==> src/rtl/piso_frame_tx_pkg.sv <==
// Shared definitions for the parallel-in serial-out frame transmitter.
// Holds the FSM state encoding and the line-level constants. The matching
// receiver imports the same package so both ends agree on framing.
package piso_frame_tx_pkg;

  // Frame states. The 3-bit encoding is fixed so that other blocks can
  // decode the state directly.
  typedef enum logic [2:0] {
    IDLE   = 3'd0,
    START  = 3'd1,
    DATA   = 3'd2,
    PARITY = 3'd3,
    STOP   = 3'd4
  } tx_state_t;

  // Line levels: the line marks high when idle, a start bit pulls it low,
  // and a stop bit returns it high.
  localparam logic LINE_IDLE = 1'b1;
  localparam logic START_BIT = 1'b0;
  localparam logic STOP_BIT  = 1'b1;

endpackage

==> src/rtl/piso_frame_tx_if.sv <==
// Load/line bundle for piso_frame_tx.
//   data_in    : word to transmit (WIDTH bits)
//   load_valid : data_in is valid
//   load_ready : transmitter accepts a word this cycle
//   serial_out : line output, idles high
//   busy       : a frame is on the line (START through STOP)
//   done       : one-cycle pulse during the stop bit
// master = word producer, slave = transmitter.
interface piso_frame_tx_if #(
  parameter int WIDTH = 4
);
  logic [WIDTH-1:0] data_in;
  logic             load_valid;
  logic             load_ready;
  logic             serial_out;
  logic             busy;
  logic             done;

  modport master (
    output data_in, load_valid,
    input  load_ready, serial_out, busy, done
  );

  modport slave (
    input  data_in, load_valid,
    output load_ready, serial_out, busy, done
  );
endinterface

==> src/rtl/piso_frame_tx.sv <==
// Parallel-in, serial-out frame transmitter.
// Accepts a WIDTH-bit word over a valid/ready handshake and sends it as a
// start bit, WIDTH data bits (LSB or MSB first), an optional even-parity
// bit, and a stop bit. A new word may be accepted during the stop bit, so
// frames can run back to back with no idle gap.
// Ports:
//   clk   : clock, rising edge
//   reset : synchronous, active-high; aborts any frame in flight
//   bus   : piso_frame_tx_if slave modport (data_in, load_valid,
//           load_ready, serial_out, busy, done)
// Parameters:
//   WIDTH     : data word width, 2..32
//   PARITY_EN : 1 inserts an even-parity bit after the data bits
//   MSB_FIRST : 1 sends the MSB first, 0 the LSB first
module piso_frame_tx #(
  parameter int WIDTH     = 4,
  parameter int PARITY_EN = 1,
  parameter int MSB_FIRST = 0
) (
  input  logic            clk,
  input  logic            reset,
  piso_frame_tx_if.slave  bus
);
  import piso_frame_tx_pkg::*;

  localparam int              CNT_W    = $clog2(WIDTH);
  localparam logic [CNT_W-1:0] LAST_BIT = CNT_W'(WIDTH - 1);

  tx_state_t        state;
  logic [WIDTH-1:0] shreg;
  logic             par;
  logic [CNT_W-1:0] cnt;
  logic             serial_q;
  logic             busy_q;
  logic             done_q;
  logic             ready;
  logic             accept;

  // Bit currently at the transmitting end of the shift register.
  function automatic logic end_bit(input logic [WIDTH-1:0] w);
    return (MSB_FIRST != 0) ? w[WIDTH-1] : w[0];
  endfunction

  // Move the next bit to the transmitting end.
  function automatic logic [WIDTH-1:0] shift_once(input logic [WIDTH-1:0] w);
    return (MSB_FIRST != 0) ? {w[WIDTH-2:0], 1'b0} : {1'b0, w[WIDTH-1:1]};
  endfunction

  // Ready depends only on state and reset, never on load_valid.
  assign ready  = !reset && ((state == IDLE) || (state == STOP));
  assign accept = bus.load_valid && ready;

  assign bus.load_ready = ready;
  assign bus.serial_out = serial_q;
  assign bus.busy       = busy_q;
  assign bus.done       = done_q;

  // Outputs are registered with the value belonging to the state being
  // entered, so each line level appears in the same cycle as its state.
  always_ff @(posedge clk) begin
    if (reset) begin
      state    <= IDLE;
      shreg    <= '0;
      par      <= 1'b0;
      cnt      <= '0;
      serial_q <= LINE_IDLE;
      busy_q   <= 1'b0;
      done_q   <= 1'b0;
    end else begin
      done_q <= 1'b0;
      if (accept) begin
        state    <= START;
        shreg    <= bus.data_in;
        par      <= ^bus.data_in;
        cnt      <= '0;
        serial_q <= START_BIT;
        busy_q   <= 1'b1;
      end else begin
        case (state)
          IDLE: begin
            serial_q <= LINE_IDLE;
            busy_q   <= 1'b0;
          end
          START: begin
            state    <= DATA;
            serial_q <= end_bit(shreg);
            shreg    <= shift_once(shreg);
          end
          DATA: begin
            if (cnt == LAST_BIT) begin
              if (PARITY_EN != 0) begin
                state    <= PARITY;
                serial_q <= par;
              end else begin
                state    <= STOP;
                serial_q <= STOP_BIT;
                done_q   <= 1'b1;
              end
            end else begin
              cnt      <= cnt + CNT_W'(1);
              serial_q <= end_bit(shreg);
              shreg    <= shift_once(shreg);
            end
          end
          PARITY: begin
            state    <= STOP;
            serial_q <= STOP_BIT;
            done_q   <= 1'b1;
          end
          default: begin
            // STOP with no new word, or an illegal encoding: back to idle.
            state    <= IDLE;
            serial_q <= LINE_IDLE;
            busy_q   <= 1'b0;
          end
        endcase
      end
    end
  end

endmodule

==> src/flat_wrapper.sv <==
// flat-port wrapper written by rule: the top's interface ports become plain ports
module piso_frame_tx_flat import piso_frame_tx_pkg::*;
#(
  parameter int WIDTH     = 4,
  parameter int PARITY_EN = 1,
  parameter int MSB_FIRST = 0
)
  (clk, reset, bus_data_in, bus_load_valid, bus_load_ready, bus_serial_out, bus_busy, bus_done);
  piso_frame_tx_if #(.WIDTH(WIDTH)) bus_i ();
  input  logic clk;
  input  logic reset;
  input wire logic [$bits(bus_i.data_in)-1:0] bus_data_in;
  input wire logic [$bits(bus_i.load_valid)-1:0] bus_load_valid;
  output wire logic [$bits(bus_i.load_ready)-1:0] bus_load_ready;
  output wire logic [$bits(bus_i.serial_out)-1:0] bus_serial_out;
  output wire logic [$bits(bus_i.busy)-1:0] bus_busy;
  output wire logic [$bits(bus_i.done)-1:0] bus_done;
  assign bus_i.data_in = bus_data_in;
  assign bus_i.load_valid = bus_load_valid;
  assign bus_load_ready = bus_i.load_ready;
  assign bus_serial_out = bus_i.serial_out;
  assign bus_busy = bus_i.busy;
  assign bus_done = bus_i.done;
  piso_frame_tx #(.WIDTH(WIDTH), .PARITY_EN(PARITY_EN), .MSB_FIRST(MSB_FIRST)) u_core (.clk(clk), .reset(reset), .bus(bus_i));
endmodule
==> config.mk <==
export PLATFORM = asap7
export DESIGN_NAME = piso_frame_tx_flat
export DESIGN_NICKNAME = d
export VERILOG_FILES = /design/src/rtl/piso_frame_tx_pkg.sv /design/src/rtl/piso_frame_tx_if.sv /design/src/rtl/piso_frame_tx.sv /design/src/flat_wrapper.sv
export SDC_FILE = /design/constraint.sdc
export NUM_CORES = 1
export LEC_CHECK = 0
export BUFFER_PORTS_ARGS = -buffer_cell BUFx2_ASAP7_75t_R
export CAP_MARGIN = 20
export CORE_AREA = 1.5 1.5 8.1 8.3
export CORNER = BC
export CTS_CLUSTER_DIAMETER = 8
export DETAILED_ROUTE_END_ITERATION = 7
export DIE_AREA = 0 0 9.6 9.8
export GPL_ROUTABILITY_DRIVEN = 0
export SLEW_MARGIN = 25
export SYNTH_ARGS = -nofsm -noshare
export SYNTH_HDL_FRONTEND = slang
export SYNTH_SLANG_ARGS = --single-unit
==> constraint.sdc <==
# times in ps, capacitances in fF
create_clock -name clk -period 294 [get_ports clk]
set_input_delay 29.4 -clock clk [delete_from_list [all_inputs] [get_ports clk]]
set_output_delay 29.4 -clock clk [all_outputs]
set_load 2 [all_outputs]
==> results of run 1 <==
cell type report:
type,count,share of cell area
tap,48,0.115
timing repair buffer,10,0.0600
inverter,15,0.0576
sequential,13,0.312
clock buffer,4,0.0240
multi-input combinational,50,0.431
where the power goes:
part	internal, mW	switching (mW)	leakage [nW]
sequential	0.0737	0.00440	2.09
clock	0.0181	0.0214	0.174
combinational	0.0221	0.0177	4.94
total	0.114	0.0434	7.21
Yosys cell counts:
cell type,n
INVx4,1
DFFHQNx1,13
INVx1,14
OR3x1,8
NOR2x2,1
OR5x1,1
AO21x1,1
AND2x2,2
AND2x4,1
OA211x2,3
NAND2x1,7
NAND3x1,1
NOR2x1,1
AO32x1,3
BUFx2,1
OAI21x1,2
OA21x2,9
XNOR2x2,3
BUFx4f,1
AND3x1,4
AOI21x1,1
AND4x1,2
state kept, by name, indices dropped and copies added, names as in the netlist:
signal                 cells
u_core.shreg               4
u_core.state               3
u_core.cnt                 2
u_core.bus.busy            1
u_core.bus.done            1
u_core.bus.serial_out      1
u_core.par                 1
stage by stage:
stage,cells,hold slack (ps),area (um2)
after floorplan,80,24.1,9.91
after global placement,136,44.1,11.9
after detailed placement,136,44.6,11.9
after CTS,140,11.2,12.1
after global routing,140,10.0,12.1
final,140,11.4,12.1
worst max-delay path by stage:
stage | start | to | slack [ps] | depth (start not counted)
after global routing | u_core.state[0] | bus_load_ready | 121 | 3
after detailed placement | u_core.state[1] | u_core.bus.serial_out | 131 | 5
final | u_core.state[0] | bus_load_ready | 127 | 3
after global placement | u_core.state[1] | u_core.bus.serial_out | 134 | 5
after floorplan | u_core.state[1] | u_core.bus.serial_out | 137 | 5
after CTS | u_core.state[0] | bus_load_ready | 127 | 3
kinds of logic after synthesis:
logic type / Yosys count
compound gates: 19
xor+xnor: 3
simple gates: 28
flops: 13
buf+inv: 17
routing by layer:
metal | GRT usage | up-vias | share of wire
M1 | - | 294 | -
M2 | 0.0522 | 372 | 0.42
M3 | 0.0439 | 42 | 0.47
M4 | 0.0142 | 5 | 0.094
M5 | 0.00352 | 0 | 0.0058
M6 | 0 | 0 | 0
M7 | 0 | - | 0
==> impl_metrics.yaml, run 1 <==
setup_path:
  crit_buf_inv: 1
  path_delay_family: "flip-flops"
  crit_arrival_ps: 137
  cpMaxStageDelayCell: "DFFHQNx1"
  reg2reg_to: "u_core.shreg[3]"
  cp-end-kind: "output pin"
  path_max_fanout: 8
  crit_required_ps: 265
  start_kind: "flip-flop"
  ff2ff_path_depth: 5
  rrSetupSlack_ps: 135
  slowest_delay_ps: 55
  worstSetupPathType: "flip-flop to output pin"
  worstReg2RegStart: "u_core.state[1]"
  crit_chain: "NAND2x1 -> NOR2x2 -> BUFx2"
placed_design:
  portBuffers: 10
  dp.final_hpwl_um: 136
  place_ws_ps: 131
finish:
  fin_nets: 100
  final_cell_mix: "14 x INVx1, 14 x BUFx2, 13 x DFFHQNx1"
  post-route-util: 0.284
  drive_gt1_frac: 0.370
  seqCellArea_um2: 3.79
  area_growth_pct: 22.5
  multi_input_area_um2: 5.23
  fill_cells: 206
  diodes: 0
worst_hold_path:
  min_path_cells: 2
  hold_class: "input port to flip-flop"
  hold_start: "reset"
  hold_end: "u_core.shreg[3]"
synthesis:
  synth_fa_ha_area_frac: 0
  synth_cell_types: 22
  synth_compound_area_frac: 0.207
  postSynthCellCount: 80
  synth_seq_cells: 13
  synth_top_area_frac: 0.382
  synth-simple-area-share: 0.272
  syn-num-nets: 87
  netlist_area_um2: 9.91
  synth_area_leaders: "DFFHQNx1 38%, OA21x2 9.3%, OR3x1 7.1%, INVx1 6.2%, NAND2x1 6.2%"
  synth_xor_area_frac: 0.0485
  synth-seq-area-share: 0.382
  yosys.area.top_type: "DFFHQNx1"
  synth_comb_area_leader: "simple AND/OR/NAND/NOR gates"
  syn_area_per_cell_um2: 0.124
  yosys_warnings: 1
clock_network:
  cts_resized: 0
  clk_pin_slew_ps: 17
  cts.sinks: 13
  cts_buffer_depth: 2
  numCtsBuffers: 3
  cts_setup_buffers: 0
  ctsHoldBuffers: 0
  clock-root-buffer: "BUFx2"
  cts_tree: "built"
  htreeDepth: 1
  clk_latency_ps: 30
global_routing:
  grt_pass1_wl_um: 288
  grt_usage: 0.0234
  grt_overflow: 0
  grt_pass1_vias: 656
  grt_max_degree: 15
sta:
  max_freq_mhz: 6000
  worst_clock_skew_ps: 1.55
  setup_viol: 0
  finalCritPeriodShare: 0.567
  layout_min_cycle_time_ps: 167
  max_slew_margin: 0.754
  report.final.slew_viol_count: 0
  finalHoldViolations: 0
  worst_slew_pin_slew_ps: 78.8
  fin_tns_setup_ps: 0
  fin_ws_ps: 127
  rsz0062_at_grt: "false"
detailed_routing:
  viasPerCell: 5.09
  first_pass_iters: 3
  vias: 713
  route.m3.wl_um: 80
  m2Wirelength_um: 71
  drtIter0Drc: 7
  routedWlPerCell_um: 1.22
  ant_nets: 0
  drc: 0
  drt_wl_total_um: 171
  dr_wl_m4_um: 16
outcome:
  status: "complete, no violations"
die:
  die-height_um: 9.80
  die_width_um: 9.60
  coreArea_um2: 42.7
  io_pins: 11
  rows: 24
  start_util: 0.232
  dieArea_um2: 94.1
pwr:
  p_per_area_nw_per_um2: 13000
  ir_drop_mv: 2.32
  power_leakage_nw: 7.21
  fin_total_pwr_mw: 0.157
flow_run:
  cap_viol_max_count: 0
Note: power is estimated with default switching activity, not from simulation.
==> run 2, diff against run 1 <==
- clock period: 294 -> 155 ps (I/O delays scaled with it)
==> run 2 against run 1 <==
Against the previous run:
- routed wire length rose by 7.6%
- sequential power up 90%
- critical path type is now flip-flop to flip-flop
- highest routed layer unchanged
- critical endpoint is now u_core.shreg[3]
- register-to-register slack got worse by 130 ps
- largest cell class unchanged
==> impl_metrics.yaml, run 2 (same netlist as run 1, synthesis figures left out) <==
outcome:
  status: "complete, no violations"
die:
  io_pins: 11
  rows: 24
  start_util: 0.232
  die_width_um: 9.60
  coreArea_um2: 42.7
  die-height_um: 9.80
  dieArea_um2: 94.1
detailed_routing:
  vias: 751
  first_pass_iters: 3
  viasPerCell: 4.94
  dr_wl_m4_um: 14
  m2Wirelength_um: 77
  route.m3.wl_um: 88
  drc: 0
  drtIter0Drc: 13
  ant_nets: 0
  routedWlPerCell_um: 1.21
  drt_wl_total_um: 184
pwr:
  clock_power_share: 0.245
  p_sw_mw: 0.0851
  intPower_mw: 0.223
  ir_drop_mv: 2.96
  switching_share: 0.276
  power_leakage_nw: 8.36
  pwr-share-comb: 0.276
  p_per_area_nw_per_um2: 23400
  sequentialPowerShare: 0.480
  fin_total_pwr_mw: 0.308
setup_path:
  rrSetupSlack_ps: 5
  cp-end-kind: "flip-flop"
  start_kind: "flip-flop"
  worstSetupPathType: "flip-flop to flip-flop"
  path_max_fanout: 4
  crit_arrival_ps: 172
  crit_required_ps: 176
sta:
  finalCritPeriodShare: 0.968
  hold-worst-slack_ps: 2.00
  fin_tns_setup_ps: 0
  layout_min_cycle_time_ps: 150
  rsz0062_at_grt: "false"
  setup_viol: 0
  max_slew_margin: 0.793
  max_freq_mhz: 6660
  finalHoldViolations: 0
  report.final.slew_viol_count: 0
  worst_slew_pin_slew_ps: 66.2
  worst_clock_skew_ps: 1.69
placed_design:
  dpl_cell_area_um2: 12.5
  portBuffers: 10
  dp.final_hpwl_um: 146
  place_inst: 143
global_routing:
  grt_pass1_wl_um: 318
  grt_usage: 0.0259
  grt_max_degree: 11
  grt_overflow: 0
  grt_pass1_vias: 732
clock_network:
  cts_buffer_depth: 2
  clk_latency_ps: 30
  cts.sinks: 13
  cts_tree: "built"
  clock-root-buffer: "BUFx2"
  numCtsBuffers: 3
  htreeDepth: 1
  clk_pin_slew_ps: 17
finish:
  fill_cells: 210
  top_regs: "u_core.shreg x4, u_core.state x3, u_core.cnt x2"
  drive_gt1_frac: 0.462
  regMostFlops: "u_core.shreg"
  largest_register_ffs: 4
  seqCellArea_um2: 3.82
  layout.cells.non_filler: 152
  area_growth_pct: 32.8
  fin_nets: 112
  final_cell_mix: "18 x BUFx2, 14 x INVx1, 11 x DFFHQNx1"
  multi_input_area_um2: 5.23
  final_area_um2: 13.2
  final_common_cell: "BUFx2"
  diodes: 0
worst_hold_path:
  hold_class: "input port to flip-flop"
flow_run:
  cap_viol_max_count: 0
## run 2: path summary, 6_finish.rpt
path / end / startpoint / cells past startpoint
hold / removal: u_core.shreg[3] / bus_data_in[3] / 3
setup / recovery: u_core.shreg[3] / u_core.state[1] / 5
hold reg to reg: u_core.par / u_core.par / 2
setup reg to reg: u_core.shreg[3] / u_core.state[1] / 5
## run 2: per-layer routing
metal	share of wire	vias to the layer above	GRT usage
M1	-	318	-
M2	0.42	401	0.0565
M3	0.48	25	0.0495
M4	0.076	7	0.0129
M5	0.016	0	0.00704
M6	0	0	0
M7	0	-	0
## run 2: stage by stage
stage	utilization	worst slack (ps)
2_1_floorplan	-	1.03
6_report	0.308	4.89
3_3_place_gp	0.292	0.909
4_1_cts	0.306	1.25
5_1_grt	0.308	0.896
3_5_place_dp	0.292	-1.50
## run 2: repair_timing
action                                  CTS  global route
resized for setup                         0             1
endpoints found under the setup margin    0             2
hold buffers                              4             0
endpoints found under the hold margin     4             0
setup buffers                             0             1
## run 2: power groups by stage
stage | clock network (mW) | logic (mW) | registers (mW)
after CTS | 0.0771 | 0.0844 | 0.148
after global routing | 0.0807 | 0.0890 | 0.148
after detailed placement | 0 | 0.0816 | 0.152
after floorplan | 0 | 0.0650 | 0.151
final | 0.0753 | 0.0850 | 0.148
after global placement | 0 | 0.0812 | 0.152
## run 2: final cells by class
class / count / area share
inverter: 15 / 0.0532
multi-input combinational: 50 / 0.398
timing repair buffer: 22 / 0.131
tap: 48 / 0.106
sequential: 13 / 0.290
clock buffer: 4 / 0.0221
## run 2: critical path, cell delays in order (launching register included)
cell      delay, ps
DFFHQNx2         51
INVx4             8
OA211x2          30
OA21x2           20
OR3x1            22
AOI21x1           8
==> run 3, diff against run 2 <==
- ABC_AREA: unset -> 1
- CORE_AREA: 1.5 1.5 8.1 8.3 -> 1.5 1.5 8.3 8.5
- DIE_AREA: 0 0 9.6 9.8 -> 0 0 9.8 10
- clock period: 155 -> 170 ps (I/O delays scaled with it)
==> run 3 against run 2 <==
Against the previous run:
- area after synthesis increased by 8.2%
- worst hold slack better by 1.1 ps
- first-iteration DRC count fell by 46%
- sequential share of layout area shrank 0.72 points
- worst setup slack better by 3.5 ps
- sequential power down 8%
- synthesized cell count shrank 1.3%
- via count shrank 13%
==> impl_metrics.yaml, run 3 <==
synthesis:
  netlist_area_um2: 10.7
  syn-num-nets: 86
  synth-async-reset-ratio: 0
  synth_compound_area_frac: 0.148
  synth_most_common_cell: "DFFHQNx1"
  synth_area_leaders: "DFFHQNx1 35%, OAI21x1 9.8%, NAND3x1 9.0%, NOR2x2 8.2%, NAND2x1 5.7%"
  synth-seq-area-share: 0.353
  synth_seq_cells: 13
  synth_fa_ha_area_frac: 0
  yosys.area.top_type: "DFFHQNx1"
  postSynthCellCount: 79
  syn_area_per_cell_um2: 0.136
  synth_comb_area_leader: "simple AND/OR/NAND/NOR gates"
  ys.flop_type: "DFFHQNx1"
  synth_cell_types: 22
  yosys_warnings: 1
  synth_xor_area_frac: 0.0598
  synth_common_cells: "13 x DFFHQNx1, 10 x INVx1, 9 x OAI21x1, 7 x NAND2x1"
  synth_top_area_frac: 0.353
  synth-simple-area-share: 0.364
finish:
  final_area_um2: 13.5
  diodes: 0
  fin_nets: 104
  largest_register_ffs: 4
  fill_cells: 209
  top_regs: "u_core.shreg x4, u_core.state x3, u_core.cnt x2"
  final_common_cell: "BUFx2"
  post-route-util: 0.296
  final_cell_mix: "15 x BUFx2, 11 x DFFHQNx1, 10 x INVx1"
  regMostFlops: "u_core.shreg"
  drive_gt1_frac: 0.448
  area_growth_pct: 25.8
setup_path:
  cp-end-kind: "output pin"
  cpMaxStageDelayCell: "DFFHQNx2"
  startpoint: "u_core.state[0]"
  crit_buf_inv: 1
  start_kind: "flip-flop"
  path_delay_family: "flip-flops"
  crit_chain: "NAND2x1 -> NOR2x2 -> BUFx2"
  crit_arrival_ps: 145
  rrSetupSlack_ps: 14
  worstReg2RegStart: "u_core.state[1]"
  worstSetupPathType: "flip-flop to output pin"
  reg2reg_to: "u_core.shreg[2]"
  ff2ff_path_depth: 7
  slowest_delay_ps: 55
  crit_required_ps: 153
  path_max_fanout: 5
flow_run:
  cap_viol_max_count: 0
global_routing:
  grt_max_degree: 11
  grt_overflow: 0
  grt_pass1_wl_um: 261
  grt_pass1_vias: 614
  grt_usage: 0.0213
clock_network:
  cts_buffer_depth: 2
  htreeDepth: 1
  clk_pin_slew_ps: 18
  clk_latency_ps: 31
  clock-root-buffer: "BUFx2"
  numCtsBuffers: 3
  cts.sinks: 13
  cts_tree: "built"
detailed_routing:
  m2Wirelength_um: 65
  route.m3.wl_um: 70
  drtIter0Drc: 7
  routedWlPerCell_um: 1.06
  ant_nets: 0
  vias: 655
  drt_wl_total_um: 155
  dr_wl_m4_um: 16
  viasPerCell: 4.49
  drc: 0
  first_pass_iters: 4
pwr:
  power_leakage_nw: 7.92
  ir_drop_mv: 2.53
  fin_total_pwr_mw: 0.292
  p_per_area_nw_per_um2: 21700
die:
  coreArea_um2: 45.6
  die-height_um: 10
  io_pins: 11
  start_util: 0.236
  dieArea_um2: 98.0
  die_width_um: 9.80
  rows: 25
sta:
  finalHoldViolations: 0
  worst_clock_skew_ps: 1.57
  hold-worst-slack_ps: 3.12
  worst_slew_pin_slew_ps: 39.2
  setup_viol: 0
  report.final.slew_viol_count: 0
  max_freq_mhz: 6190
  max_slew_margin: 0.877
  rsz0062_at_grt: "false"
  fin_tns_setup_ps: 0
  layout_min_cycle_time_ps: 162
  finalCritPeriodShare: 0.950
placed_design:
  dpl_cell_area_um2: 12.9
  portBuffers: 10
  dp.final_hpwl_um: 132
worst_hold_path:
  min_path_cells: 3
  hold_end: "u_core.shreg[3]"
  hold_class: "input port to flip-flop"
  hold_start: "bus_data_in[3]"
outcome:
  status: "complete, no violations"
==> run 3: layout make-up <==
class	instances	area [um2]	share of cell area
clock buffers	4	0.292	0.0216
inverters	13	0.642	0.0475
multi-input cells	51	6.14	0.455
flip-flops and latches	13	3.82	0.283
well taps	50	1.46	0.108
repair buffers	15	1.15	0.0853
==> run 3: tightest hold or removal path, delay by kind of cell <==
kind / cells / cell delay (ps)
AOI/OAI and AO/OA: 1 / 8
and+or+nand+nor: 1 / 9
buffers and inverters: 1 / 12
==> run 3: metal layers <==
layer | part of all wire | track usage
M5 | 0.019 | 0.00906
M7 | 0 | 0
M6 | 0 | 0
M2 | 0.42 | 0.0434
M3 | 0.45 | 0.0370
M4 | 0.10 | 0.0151
==> run 3: repair_timing <==
item / in CTS / in global routing
resized for setup: 1 / 1
hold buffers: 1 / 0
setup endpoints to repair: 1 / 1
setup buffers: 2 / 0
endpoints found under the hold margin: 1 / 0
gates cloned: 0 / 0
pin swaps: 0 / 0
==> run 3: cells by family after synthesis <==
group	count (synthesis)
compound gates	14
simple gates	33
flops	13
buf+inv	15
xor+xnor	4
==> run 3: through the flow <==
| stage | cells | setup WS (ps) |
|---|---|---|
| 6_report | 146 | 8.43 |
| 5_1_grt | 146 | 2.75 |
| 4_1_cts | 146 | 2.98 |
| 3_5_place_dp | 139 | 7.35 |
| 3_3_place_gp | 139 | 9.02 |
| 2_1_floorplan | 79 | 8.66 |
==> run 3: worst max path at each step <==
stage	to	slack [ps]	cells after the start
floorplan	u_core.shreg[0]	9	6
global placement	u_core.shreg[2]	9	6
detailed placement	u_core.shreg[2]	7	5
CTS	bus_load_ready	3	3
global route	bus_load_ready	3	3
finish	bus_load_ready	8	3
==> run 3: power breakdown <==
group	internal, mW	switching, mW
clock network	0.0313	0.0387
logic	0.0392	0.0476
registers	0.129	0.00639
total	0.200	0.0927
